--- src/rtl/sampler_sweep_controller.sv ---
// Sweep controller for the MCMC proposal datapath.
// For each variable, it fetches segment info and holds it on the Sampler for
// SAMPLER_LAT cycles. It then captures the proposed value and issues one
// register-file write. This repeats for a programmed number of sweeps.
module sampler_sweep_controller #(
   parameter int unsigned NUM_VARS    = 4,
   parameter int unsigned IDX_W       = 2,
   parameter int unsigned SAMPLER_LAT = 2
) (
   input  logic                    in_clock,
   input  logic                    in_reset_n,
   input  logic                    in_start,
   input  logic                    in_abort,
   input  logic [7:0]              in_num_sweeps,
   output logic                    out_busy,
   output logic                    out_done,
   output logic                    out_seg_req,
   output logic [IDX_W-1:0]        out_seg_var_index,
   input  logic                    in_seg_valid,
   input  logic signed [7:0]       in_seg_from,
   input  logic signed [7:0]       in_seg_to,
   input  logic signed [7:0]       in_seg_weight,
   input  logic [1:0]              in_seg_type,
   output logic signed [7:0]       out_smp_from,
   output logic signed [7:0]       out_smp_to,
   output logic signed [7:0]       out_smp_weight,
   output logic [1:0]              out_smp_type,
   output logic                    out_smp_enable,
   input  logic signed [7:0]       in_smp_value,
   output logic                    out_wr_en,
   output logic [IDX_W-1:0]        out_wr_index,
   output logic signed [7:0]       out_wr_value,
   output logic [7:0]              out_sweep_count,
   output logic [7:0]              out_skip_count
);

   localparam int unsigned CntW = $clog2(SAMPLER_LAT + 1);
   localparam logic [IDX_W-1:0] LastIdx = IDX_W'(NUM_VARS - 1);
   localparam logic [CntW-1:0]  LatInit = CntW'(SAMPLER_LAT);

   typedef enum logic [2:0] {StIdle, StReq, StDrive, StWrite, StDone} state_e;

   state_e            state_q, state_d;
   logic [IDX_W-1:0]  idx_q, idx_d;
   logic [CntW-1:0]   cnt_q, cnt_d;
   logic [7:0]        sweeps_q, sweeps_d;
   logic [7:0]        sweep_cnt_q, sweep_cnt_d;
   logic [7:0]        skip_cnt_q, skip_cnt_d;
   logic signed [7:0] smp_from_q, smp_from_d;
   logic signed [7:0] smp_to_q, smp_to_d;
   logic signed [7:0] smp_weight_q, smp_weight_d;
   logic [1:0]        smp_type_q, smp_type_d;
   logic [IDX_W-1:0]  wr_index_q, wr_index_d;
   logic signed [7:0] wr_value_q, wr_value_d;

   // Shared "advance to next variable" terms, used by WRITE and by skipped segments.
   logic              last_var;
   logic [7:0]        sweep_next;
   logic [IDX_W-1:0]  idx_next;
   state_e            adv_state;

   // Next-variable bookkeeping.
   always_comb begin
      last_var   = (idx_q == LastIdx);
      sweep_next = sweep_cnt_q + 8'd1;
      idx_next   = last_var ? '0 : idx_q + IDX_W'(1);
      adv_state  = (last_var && (sweep_next == sweeps_q)) ? StDone : StReq;
   end

   // State and datapath registers.
   always_ff @(posedge in_clock or negedge in_reset_n) begin
      if (!in_reset_n) begin
         state_q      <= StIdle;
         idx_q        <= '0;
         cnt_q        <= '0;
         sweeps_q     <= '0;
         sweep_cnt_q  <= '0;
         skip_cnt_q   <= '0;
         smp_from_q   <= '0;
         smp_to_q     <= '0;
         smp_weight_q <= '0;
         smp_type_q   <= '0;
         wr_index_q   <= '0;
         wr_value_q   <= '0;
      end else begin
         state_q      <= state_d;
         idx_q        <= idx_d;
         cnt_q        <= cnt_d;
         sweeps_q     <= sweeps_d;
         sweep_cnt_q  <= sweep_cnt_d;
         skip_cnt_q   <= skip_cnt_d;
         smp_from_q   <= smp_from_d;
         smp_to_q     <= smp_to_d;
         smp_weight_q <= smp_weight_d;
         smp_type_q   <= smp_type_d;
         wr_index_q   <= wr_index_d;
         wr_value_q   <= wr_value_d;
      end
   end

   // Next-state logic and strobes; abort wins over every other event.
   always_comb begin
      state_d      = state_q;
      idx_d        = idx_q;
      cnt_d        = cnt_q;
      sweeps_d     = sweeps_q;
      sweep_cnt_d  = sweep_cnt_q;
      skip_cnt_d   = skip_cnt_q;
      smp_from_d   = smp_from_q;
      smp_to_d     = smp_to_q;
      smp_weight_d = smp_weight_q;
      smp_type_d   = smp_type_q;
      wr_index_d   = wr_index_q;
      wr_value_d   = wr_value_q;
      out_seg_req    = 1'b0;
      out_smp_enable = 1'b0;
      out_wr_en      = 1'b0;
      out_done       = 1'b0;

      unique case (state_q)
         StIdle: begin
            if (in_start) begin
               if (in_num_sweeps == 8'd0) begin
                  state_d = StDone;
               end else begin
                  sweeps_d    = in_num_sweeps;
                  idx_d       = '0;
                  sweep_cnt_d = '0;
                  skip_cnt_d  = '0;
                  state_d     = StReq;
               end
            end
         end
         StReq: begin
            out_seg_req = 1'b1;
            if (in_abort) begin
               state_d = StIdle;
            end else if (in_seg_valid) begin
               if (in_seg_type != 2'd0) begin
                  smp_from_d   = in_seg_from;
                  smp_to_d     = in_seg_to;
                  smp_weight_d = in_seg_weight;
                  smp_type_d   = in_seg_type;
                  cnt_d        = LatInit;
                  state_d      = StDrive;
               end else begin
                  // Invalid segment: count it and move on without a write.
                  if (skip_cnt_q != 8'hff) begin
                     skip_cnt_d = skip_cnt_q + 8'd1;
                  end
                  idx_d   = idx_next;
                  if (last_var) begin
                     sweep_cnt_d = sweep_next;
                  end
                  state_d = adv_state;
               end
            end
         end
         StDrive: begin
            out_smp_enable = 1'b1;
            if (in_abort) begin
               state_d = StIdle;
            end else if (cnt_q <= CntW'(1)) begin
               cnt_d      = '0;
               wr_value_d = in_smp_value;
               wr_index_d = idx_q;
               state_d    = StWrite;
            end else begin
               cnt_d = cnt_q - CntW'(1);
            end
         end
         StWrite: begin
            out_wr_en = !in_abort;
            if (in_abort) begin
               state_d = StIdle;
            end else begin
               idx_d = idx_next;
               if (last_var) begin
                  sweep_cnt_d = sweep_next;
               end
               state_d = adv_state;
            end
         end
         StDone: begin
            out_done = !in_abort;
            state_d  = StIdle;
         end
         default: begin
            state_d = StIdle;
         end
      endcase
   end

   assign out_busy          = (state_q != StIdle);
   assign out_seg_var_index = idx_q;
   assign out_smp_from      = smp_from_q;
   assign out_smp_to        = smp_to_q;
   assign out_smp_weight    = smp_weight_q;
   assign out_smp_type      = smp_type_q;
   assign out_wr_index      = wr_index_q;
   assign out_wr_value      = wr_value_q;
   assign out_sweep_count   = sweep_cnt_q;
   assign out_skip_count    = skip_cnt_q;

endmodule
--- config.mk ---
export PLATFORM = ihp-sg13g2
export DESIGN_NAME = sampler_sweep_controller
export DESIGN_NICKNAME = d
export VERILOG_FILES = /design/src/rtl/sampler_sweep_controller.sv
export SDC_FILE = /design/constraint.sdc
export NUM_CORES = 1
export LEC_CHECK = 0
export BUFFER_PORTS_ARGS = -buffer_cell sg13g2_buf_4
export CAP_MARGIN = 10
export CORE_MARGIN = 18
export CORE_UTILIZATION = 53
export DETAILED_ROUTE_END_ITERATION = 10
export GPL_ROUTABILITY_DRIVEN = 0
export PLACE_DENSITY = 0.82
export SYNTH_ARGS = -nofsm -noshare
export SYNTH_HDL_FRONTEND = slang
export SYNTH_SLANG_ARGS = --single-unit
export TNS_END_PERCENT = 50
--- constraint.sdc ---
create_clock -name in_clock -period 1.5 [get_ports in_clock]
set_clock_uncertainty 0.2 [all_clocks]
set_input_delay 0.3 -clock in_clock [delete_from_list [all_inputs] [get_ports in_clock]]
set_output_delay 0.3 -clock in_clock [all_outputs]
set_load 0.05 [all_outputs]
Word-level counts from Yosys, hierarchy flattened
Cells that the tools add are included.
{"block": "classes", "reduce_logical": 16, "n_eq_ne": 18, "mux": 41, "bitwise_logic": 2, "n_addsub": 4, "magnitude_cmp": 1}
{"operator": "$mux 8", "count": 11}
{"operator": "$mux 3", "count": 9}
{"operator": "$mux 2", "count": 12}
{"operator": "$pmux 8 s3", "count": 1}
{"operator": "$ne 2x2->1 const B", "count": 9}
{"operator": "$add 8x1->8 const B", "count": 2}
{"operator": "$pmux 8 s2", "count": 1}
{"operator": "$reduce_and 7->1", "count": 2}
{"operator": "$pmux 3 s4", "count": 1}
{"operator": "$reduce_and 3->1", "count": 3}
{"operator": "$eq 8x8->1", "count": 1}
{"operator": "$logic_not 8->1", "count": 1}
{"operator": "$ne 8x8->1 const B", "count": 1}
{"operator": "$eq 3x2->1 const B", "count": 2}
{"operator": "$ne 3x3->1 const B", "count": 2}
{"operator": "$pmux 2 s3", "count": 1}
{"operator": "$reduce_bool 2->1", "count": 3}
{"operator": "$reduce_bool 3->1", "count": 2}
{"operator": "$reduce_and 5->1", "count": 1}
{"operator": "$mux 1", "count": 4}
{"operator": "$pmux 2 s2", "count": 1}
{"operator": "$reduce_and 4->1", "count": 1}
{"operator": "$eq 3x1->1 const B", "count": 1}
{"operator": "$eq 3x3->1 const B", "count": 1}
{"operator": "8 further kinds", "count": 9}
{"block": "word_totals", "register_bits": 67, "output_inout_bits": 59, "elab_cells": 94}

Logic depth before layout (Yosys ltp)
Gate-level depths: netlist of run 1.
{"block": "depth", "word_depth": 8, "ltp_mapped": 7}

Worst setup path before layout of run 1
Ideal clock, no wire load.
{"block": "synth_path", "path_kind": "reg-to-reg", "from": "reg state_q[1]", "to": "reg state_q[0]", "path_stages_with_launch": 7, "setup_time_ns": 0.138, "t_required_ns": 1.162, "period_less_slack_ns": 1.658, "arrival_ns": 1.320, "slack_ns": -0.158, "cell_sequence": "dfrbpq_1 -> buf_16 -> inv_1 -> nor3_1 -> a221oi_1 -> and2_1 -> a221oi_1"}
{"block": "synth_via", "elab_chain_cells": 3}
{"element": "start, declared", "line_no": "43", "source": "state_e state_q, state_d;"}
{"element": "start signal, assigned", "line_no": "73", "source": "state_q <= StIdle;"}
{"element": "start signal, assigned", "line_no": "86", "source": "state_q <= state_d;"}
{"element": "$eq 3x2->1, or another cell as far along", "line_no": "120", "source": "unique case (state_q)"}
{"element": "$ne 3x3->1 (no line) / $ne 2x2->1 (equally long branches)"}
{"element": "$reduce_and 3->1 (no line)"}
Several ways; a longest one is shown, not always the timed one.
A chain may end at the register's enable or synchronous reset.

Final worst setup path of run 1
{"block": "layout_path", "from": "reg state_q[2]", "to": "out out_wr_en"}
{"block": "layout_via", "elab_chain_cells": 2}
{"element": "$eq 3x2->1", "line_no": "120"}
{"element": "$mux 1", "line_no": "120"}
{"element": "end, declared", "line_no": "30", "source": "output logic out_wr_en,"}
No other way between the ends.

==> results of run 1 <==
[area by class of cell]
cell class                      count  share of cell area, %
Multi-Input combinational cell    203                  27.63
Timing Repair Buffer              194                  29.46
Clock inverter                     13                 0.7935
Clock buffer                       17                  4.395
Sequential cell                    67                  36.87
Inverter                           14                 0.8545
[logic make-up after synthesis]
kind of cell | share of synthesized area (%)
flip-flops | 54.82
AO/OA/AOI/OAI | 9.239
multiplexers | 14.55
AND/OR/NAND/NOR | 15.55
buffers and inverters | 4.637
XOR/XNOR | 1.212
[repair_timing]
| action | in CTS | in global routing |
|---|---|---|
| hold buffers | 43 | 0 |
| setup endpoints to repair | 4 | 30 |
| setup buffers | 3 | 5 |
| gates resized for setup | 11 | 14 |
| hold endpoints to repair | 44 | 0 |
| pin swaps | 4 | 8 |
[through the flow]
stage	setup slack [ns]	util (%)	hold WS, ns	TNS, ns	total power, mW
5_1_grt	-0.03852	82.74	0.08470	-0.1105	9.102
3_5_place_dp	-0.004338	71.03	0.08445	-0.005479	7.090
2_1_floorplan	-0.03193	-	0.06115	-0.03193	5.923
3_3_place_gp	0.01861	71.03	0.06956	0	7.016
6_report	0.02915	82.74	0.08741	0	8.725
4_1_cts	0.004707	82.59	0.09334	0	8.585
[per-layer routing]
| layer | GRT usage (%) | up-vias | part of all wire, % |
|---|---|---|---|
| Metal5 | 0 | - | 0 |
| Metal4 | 0.1156 | 0 | 3.0 |
| Metal3 | 13.79 | 70 | 39 |
| Metal2 | 27.64 | 1334 | 58 |
| Metal1 | - | 1525 | - |
[cell usage in the layout, fill, tap and decap left out, types with 9 or more instances in the layout]
cell and count:
nor2_1 13, a21oi_1 14, mux2_1 48, nand2b_1 9
inv_1 27, dlygate4sd3_1 40, nand2_1 10, o21ai_1 28
buf_8 23, buf_1 38, buf_4 98, dfrbpq_1 64
buf_2 9
[worst max-delay path, cell delays in order (launching register included)]
cell	delay [ns]
dfrbpq_2	0.19
nand2b_2	0.12
buf_8	0.10
nor3_2	0.12
buf_8	0.12
[power by group]
part           internal [mW]  switching [mW]  total [mW]
Clock                  0.829           0.529        1.36
Combinational           1.57            1.99        3.56
Sequential              3.45           0.362        3.81
Total                   5.85            2.88        8.72
[registers in the layout, indices dropped and copies added, names as in the netlist]
signal,count
sweeps_q,8
out_smp_weight,8
state_q,3
out_skip_count,8
out_wr_index,2
out_smp_from,8
cnt_q,2
out_sweep_count,8
out_wr_value,8
out_smp_type,2
out_seg_var_index,2
out_smp_to,8
[worst min path at each step]
stage	to	depth (start not counted)	slack [ns]
2_1_floorplan	cnt_q[0]	2	0.06
6_report	cnt_q[0]	2	0.09
5_1_grt	sweeps_q[7]	3	0.08
3_3_place_gp	cnt_q[0]	2	0.07
4_1_cts	cnt_q[0]	2	0.09
3_5_place_dp	cnt_q[0]	2	0.08
==> summary.txt, run 1 <==
Setup path
  – RR Startpoint: state_q[2]
  – Crit path DAT: 0.97 ns
  – Startpoint types: register
  – FF-to-FF path depth: 7
  – Max FO, Critical Path: 8
  – CP Class: reg -> out
  – R2R Setup Slk: 0.10 ns
  – CP Capture Type: output port
  – FF-to-FF End: out_skip_count[4]
  – Worst setup path endpoint: out_wr_en
  – Crit. Startpoint: state_q[2]
  – Required time worst endpoint: 1.00 ns

Clocking
  – CTS tree: built
  – Clock sink count: 67
  – Clock slew at the register clock pins of the worst setup and hold paths: 0.03 ns
  – Root buf cell: buf_4
  – Num CTS Buffers: 17
  – Clock Path Buffers: 2
  – Clock Latency Late Sink: 0.33 ns
  – H-tree depth: 4

Detailed routing
  – Via/cell ratio: 5.766
  – Routed Metal4 length: ~420 µm
  – Metal2 WL: 8352 µm
  – WL Metal3: 5580 µm
  – Vias: 2929
  – WL/cell: 28.26 µm
  – Initial DRT Pass Iterations: 4
  – WL final: 14360 µm
  – DRC violations left: 0
  – Initial DRC count: 136
  – Final antenna-violating net count: 0

Worst hold path
  – Hold Startpoint: cnt_q[0]
  – Hold WC Path Type: reg -> reg

GRT
  – Congestion Overflow GR: 0
  – Initial antenna violation count: 0
  – Total track usage: 9.970%
  – First-pass GRT wire length: around 22000 µm
  – Largest net degree at the start of global routing: 17
  – Vias in the first global route: 3113

Logic synthesis
  – Most frequent cell after synthesis: dfrbpq_1
  – Synth Register Bits: 67
  – Avg Inst Size Synth: 20.30 µm²
  – Synth top area share: 54.82%
  – Register area share after synthesis: 54.82%
  – Ys flop type: dfrbpq_1
  – Post-synth cell types: 35
  – Syn Inst Count: a little under 300
  – Syn_nets: approximately 340
  – Post-Syn Area: 0.005988 mm²
  – Area contributors post-synth: dfrbpq_1, mux2_1, o21ai_1, a21oi_1, buf_8
  – Top cells by count, synth: dfrbpq_1, mux2_1, o21ai_1
  – Area leader, netlist: dfrbpq_1
  – YS warnings: 1

Timing
  – Worst-Margin Slew: roughly 0.32 ns
  – Final setup viols: 0
  – Max-fanout violation count: 1
  – Peak Freq: 679.9 MHz
  – Max_slew headroom: 87.07%
  – Unrepaired setup endpoints after global routing: true
  – Final hold vios: 0
  – Tcrit/Tclk final: 98.06%
  – Minimum clock period: between 1 and 1.5 ns
  – Fin. max-slew vios: 0

Floorplan
  – Die Wd: 142.3 µm
  – Core area: 0.01078 mm²
  – Die height: 142.3 µm
  – Tap cells: 0
  – Core Rows: 27
  – Die area: between 0.02 and 0.025 mm²
  – IO Pins: 106
  – Initial Util: 55.56%

Power and ir drop
  – Leak: roughly 210 nW
  – Power Dens Cells: 978.3 mW/mm²
  – Max IR drop VDD: 12.66 mV

Cells and area
  – Fill count: 356
  – Final Net Count: 544
  – Area of the multi-input gates: 0.002464 mm²
  – Reg area: 0.003288 mm²
  – Final cell count without fillers: 508
  – Area Overhead vs Synth: 48.94%
  – Antenna diode count: 0
  – Share of layout cells above drive strength 1: 29.33%
  – Post-route cell area: 0.008918 mm²

Placed design
  – Placed cell count: 432
  – Placed Area: 0.007655 mm²
  – PortBufs: 105
  – Post-DP HPWL: 9820 µm

Status
  – Status: complete, but fails checks
  – Failing checks: fanout limit

Job
  – Max cap viols: 0
Note: power is estimated with default switching activity, not from simulation.
==> run 2: changes to the inputs <==
--- a/config.mk
+++ b/config.mk
@@ -7,7 +7,6 @@
 export LEC_CHECK = 0
 export BUFFER_PORTS_ARGS = -buffer_cell sg13g2_buf_4
 export CAP_MARGIN = 10
-export CORE_MARGIN = 18
 export CORE_UTILIZATION = 53
 export DETAILED_ROUTE_END_ITERATION = 10
 export GPL_ROUTABILITY_DRIVEN = 0
==> run 2 against run 1 <==
Effect of this change:
- the flow still finishes with violations (fanout limit)
- clock power about the same
- count of clock-buffer cells in the layout is the same
- fmax is 0.85% lower
- first-iteration DRC count up 14%
- via count increased by 2.9%
- critical path type is now in -> reg
- largest power group unchanged
- highest routed layer unchanged
==> summary.txt, run 2 (same netlist as run 1, synthesis figures left out) <==
Status
  – Status: complete, but fails checks
  – Failing checks: fanout limit

Floorplan
  – Die area: 0.01996 mm²
  – Die height: between 100 and 150 µm
  – Initial Util: between 50% and 60%
  – Core area: about 0.011 mm²
  – Tap cells: 0
  – IO Pins: between 100 and 150
  – Core Rows: 27
  – Die Wd: 141.3 µm

Timing
  – Max_slew headroom: 90.07%
  – Max-fanout violation count: 1
  – Peak Freq: 674.1 MHz
  – Fin. max-slew vios: 0
  – Unrepaired setup endpoints after global routing: true
  – Setup ws final: roughly 0.017 ns
  – Tcrit/Tclk final: 98.89%
  – Worst-Margin Slew: 0.2491 ns
  – Final hold vios: 0
  – Minimum clock period: ~1.5 ns
  – Final setup viols: 0

Placed design
  – Placed cell count: 431
  – Post-DP HPWL: 9973 µm
  – PortBufs: 105
  – Setup WS pre-CTS: between 0.004 and 0.005 ns

Clocking
  – CTS tree: built
  – Num CTS Buffers: 17
  – Clock Path Buffers: 2
  – H-tree depth: 4
  – Clock Latency Late Sink: 0.33 ns
  – Clock sink count: 67
  – Clock slew at the register clock pins of the worst setup and hold paths: ~0.03 ns
  – Root buf cell: buf_4

Detailed routing
  – Via/cell ratio: 5.866
  – Metal2 WL: 8458 µm
  – WL Metal3: 5917 µm
  – Initial DRC count: approximately 160
  – WL/cell: between 20 and 30 µm
  – Initial DRT Pass Iterations: 4
  – WL final: 14620 µm
  – Vias: around 3.0k
  – Routed Metal4 length: 245 µm
  – DRC violations left: 0
  – Final antenna-violating net count: 0

Setup path
  – Crit-path max cell delay: roughly 0.36 ns
  – Critical path's slowest cell: dlygate4sd3_1
  – Crit path DAT: 1.49 ns
  – Critical-path cell list: dlygate4sd3_1 > buf_4 > nor4_2 > nand3b_1 > nand4_1 > buf_1 > or2_1 > buf_4 > o21ai_1
  – FF-to-FF path depth: 8
  – Top cell by count, worst path: buf_4
  – Worst setup path endpoint: out_seg_var_index[1]
  – RR Startpoint: state_q[0]
  – CP Capture Type: register
  – FF-to-FF End: out_seg_var_index[1]
  – Crit. Startpoint: in_num_sweeps[7]
  – Max FO, Critical Path: 8
  – Startpoint types: primary input
  – Required time worst endpoint: 1.50 ns
  – CP Class: in -> reg
  – R2R Setup Slk: 0.05 ns

Cells and area
  – Antenna diode count: 0
  – Share of layout cells above drive strength 1: a little under a third
  – Final Net Count: 550
  – Most common cell after layout, fill and taps aside: buf_4
  – Area Overhead vs Synth: 50.15%
  – Reg area: approximately 0.0033 mm²
  – Area of the multi-input gates: about 0.0025 mm²
  – Final cell count without fillers: around 510
  – Fill count: approximately 340
  – Most frequent cells in the layout: buf_4, dfrbpq_1, mux2_1, dlygate4sd3_1, buf_1

GRT
  – Congestion Overflow GR: 0
  – Total track usage: 10.02%
  – Initial antenna violation count: 0
  – Largest net degree at the start of global routing: 17
  – First-pass GRT wire length: approximately 22000 µm
  – Vias in the first global route: roughly 3.1k

Power and ir drop
  – Leak: 214.4 nW
  – Max IR drop VDD: 12.79 mV
  – Power Dens Cells: 973.1 mW/mm²

Worst hold path
  – Hold path cells: 2
  – Hold WC Path Type: reg -> reg

Job
  – Max cap viols: 0
## run 2: how the worst min path moves through the flow
stage / startpoint / end / slack (ns)
6_report: cnt_q[0] / cnt_q[0] / 0.09
5_1_grt: in_abort / state_q[0] / 0.09
4_1_cts: in_abort / state_q[0] / 0.08
3_5_place_dp: cnt_q[0] / cnt_q[0] / 0.08
3_3_place_gp: cnt_q[0] / cnt_q[0] / 0.07
2_1_floorplan: cnt_q[0] / cnt_q[0] / 0.06
## run 2: repair_timing
item                                    4_1_cts  5_1_grt
endpoints found under the setup margin        4       44
hold buffers                                 43        0
hold endpoints to repair                     44        0
cloned                                        0        0
pin swaps                                     3        8
setup buffers                                 5        7
gates resized for setup                       7       14
## run 2: cell type report
type                       count  area share (%)
sequential                    67           36.57
timing repair buffer         200           30.07
multi-input combinational    203           27.37
clock buffer                  17           4.359
inverter                      14          0.8476
clock inverter                13          0.7871
## run 2: power by group
part	switching [mW]	internal [mW]	total, mW
clock	0.526	0.828	1.35
combinational	2.01	1.57	3.58
sequential	0.370	3.45	3.82
total	2.90	5.84	8.75
## run 2: routing by layer
layer	vias up	track usage, %	share of wire [%]
Metal2	1414	27.12	58
Metal4	0	0	1.7
Metal5	-	0	0
Metal3	63	14.45	40
Metal1	1538	-	-
## run 2: worst max-delay path: cells and delay by family
kind	cells	cell delay (ns)
AO/OA/AOI/OAI	1	0.07
buffers and inverters	4	0.65
AND/OR/NAND/NOR	4	0.45
## run 2: metrics by stage
step	hold slack, ns	utilization, %	TNS, ns	power (mW)	area, µm²
after global placement	0.07080	71.16	0	7.024	7669
after floorplan	0.06115	-	-0.03193	5.923	5995
after global routing	0.09139	83.42	-0.1381	9.109	8990
after CTS	0.08143	82.61	-0.02170	8.573	8903
final	0.08766	83.42	0	8.748	8990
after detailed placement	0.07626	71.16	0	7.109	7669
==> run 3: changes to the inputs <==
--- a/config.mk
+++ b/config.mk
@@ -7,9 +7,11 @@
 export LEC_CHECK = 0
 export BUFFER_PORTS_ARGS = -buffer_cell sg13g2_buf_4
 export CAP_MARGIN = 10
+export CORE_ASPECT_RATIO = 1.75
 export CORE_UTILIZATION = 53
 export DETAILED_ROUTE_END_ITERATION = 10
 export GPL_ROUTABILITY_DRIVEN = 0
+export GPL_TIMING_DRIVEN = 1
 export PLACE_DENSITY = 0.82
 export SYNTH_ARGS = -nofsm -noshare
 export SYNTH_HDL_FRONTEND = slang
==> run 3 against run 2 <==
Effect of this change:
- the flow finishes with violations (fanout limit, setup timing)
- sequential cell count unchanged
- wire length up 10%
- highest routed layer unchanged
- first-iteration DRC count increased by 64%
- count of clock-buffer cells in the layout unchanged
- sequential power hardly changed
- clock power about the same
==> summary.txt, run 3 (same netlist as run 1, synthesis figures left out) <==
Clocking
  – Root buf cell: buf_4
  – Clock Latency Late Sink: 0.34 ns
  – Clock sink count: 67
  – Clock slew at the register clock pins of the worst setup and hold paths: 0.03 ns
  – Clock Path Buffers: 2
  – CTS tree: built
  – Num CTS Buffers: 17
  – H-tree depth: 4

Timing
  – Setup total negative slack: -0.1848 ns
  – Final hold vios: 0
  – Final setup viols: 10
  – Minimum clock period: 1.539 ns
  – Max_slew headroom: 86.39%
  – Peak Freq: 649.8 MHz
  – Setup ws final: -0.03888 ns
  – Tcrit/Tclk final: 102.6%
  – Max-fanout violation count: 1
  – Unrepaired setup endpoints after global routing: true
  – Fin. max-slew vios: 0
  – Worst-Margin Slew: 0.3413 ns

Setup path
  – FF-to-FF path depth: 7
  – Crit path DAT: 1.54 ns
  – Max FO, Critical Path: 4
  – R2R Setup Slk: 0.01 ns
  – Top Family by Delay on Critical Path: buffers and inverters
  – CP Class: in -> reg
  – Critical path's slowest cell: dlygate4sd3_1
  – FF-to-FF End: out_smp_weight[1]
  – RR Startpoint: state_q[2]
  – Startpoint types: primary input
  – Critical-path cell list: dlygate4sd3_1 > buf_4 > nor4_2 > nand3b_1 > buf_2 > and3_2 > and2_2 > o21ai_1
  – Critical path buffers and inverters: 3
  – Crit-path max cell delay: 0.36 ns
  – Required time worst endpoint: 1.50 ns
  – Crit. Startpoint: in_num_sweeps[4]
  – CP Capture Type: register

Placed design
  – Post-DP HPWL: 10600 µm
  – Placed Area: ~0.0077 mm²
  – Placed cell count: between 400 and 500
  – PortBufs: about 110

Detailed routing
  – Via/cell ratio: 6.262
  – WL final: 16150 µm
  – Initial DRC count: 254
  – WL/cell: 31.61 µm
  – Vias: 3200
  – Initial DRT Pass Iterations: 4
  – Final antenna-violating net count: 0
  – DRC violations left: 0

Cells and area
  – Final Net Count: 547
  – Post-route cell area: 0.008998 mm²
  – Share of layout cells above drive strength 1: between 30 and 40%
  – Area Overhead vs Synth: 50.27%
  – Most frequent cells in the layout: buf_4, dfrbpq_1, mux2_1, dlygate4sd3_1, buf_1
  – Final Util: approximately 83%
  – Final cell count without fillers: a little over 500
  – Most common cell after layout, fill and taps aside: buf_4
  – Fill count: between 300 and 400
  – Antenna diode count: 0

Power and ir drop
  – Power Dens Cells: approximately 980 mW/mm²
  – Max IR drop VDD: 10.28 mV
  – Combinational share of power: 41.1%
  – Clock power frac: 15.4%
  – Sw Share: 33.73%
  – Share of total power in sequential cells: 43.5%
  – Switching pwr: roughly 3.0 mW
  – Int Power: just under 6 mW
  – Leak: 212.9 nW

GRT
  – Largest net degree at the start of global routing: 17
  – Total track usage: 11.23%
  – Initial antenna violation count: 0
  – First-pass GRT wire length: ~24000 µm
  – Congestion Overflow GR: 0
  – Vias in the first global route: 3115

Floorplan
  – Core Rows: 36
  – Tap cells: 0
  – Die Wd: 115.3 µm
  – Core area: roughly 0.011 mm²
  – IO Pins: 106
  – Initial Util: between 50% and 60%
  – Die height: 175.6 µm
  – Die area: 0.02026 mm²

Status
  – Failing checks: fanout limit, setup timing
  – Status: complete, but fails checks

Job
  – Max cap viols: 0

Worst hold path
  – Hold WC Path Type: in -> async
run 3: power by group through the flow:
stage	sequential, mW	clock (mW)	combinational [mW]
after floorplan	4.67	0	1.25
after global placement	3.79	0	3.29
after detailed placement	3.82	0	3.34
after CTS	3.80	1.36	3.47
after global routing	3.89	1.46	3.80
final	3.83	1.36	3.62
run 3: final cells by class:
| class | count | area, µm² | area share (%) |
|---|---|---|---|
| inverters | 14 | 76.20 | 0.8469 |
| multi-input cells | 203 | 2468 | 27.42 |
| clock inverters | 13 | 70.76 | 0.7864 |
| repair buffers | 197 | 2705 | 30.07 |
| flip-flops and latches | 67 | 3286 | 36.52 |
| clock buffers | 17 | 391.9 | 4.356 |
run 3: stage by stage:
step	worst slack [ns]	power, mW	hold slack (ns)
floorplan	-0.03193	5.923	0.06115
global placement	0.05751	7.077	0.07589
detailed placement	0.01601	7.160	0.09659
CTS	0.004224	8.627	0.07090
global route	-0.07763	9.144	0.05441
finish	-0.03888	8.805	0.07043
run 3: repair_timing:
action,CTS,global route
setup endpoints to repair,4,46
setup buffers,3,10
resized for setup,7,19
hold buffers,42,0
hold endpoints to repair,42,0
pin swaps,3,18
run 3: metal layers:
layer   global-route usage, %  wire length [µm]  up-vias
Metal4                 0.6332              1176        0
Metal5                      0                 0        -
Metal3                  11.96              4959      153
Metal1                      -                 -     1528
Metal2                  35.81             10020     1519
run 3: worst max path at each step:
| stage | to | slack, ns | cells past startpoint |
|---|---|---|---|
| floorplan | out_wr_en | -0.03 | 3 |
| global placement | out_skip_count[1] | 0.06 | 7 |
| detailed placement | out_skip_count[1] | 0.02 | 7 |
| CTS | out_wr_en | 0.004 | 3 |
| global route | out_sweep_count[0] | -0.08 | 10 |
| finish | out_skip_count[1] | -0.04 | 8 |
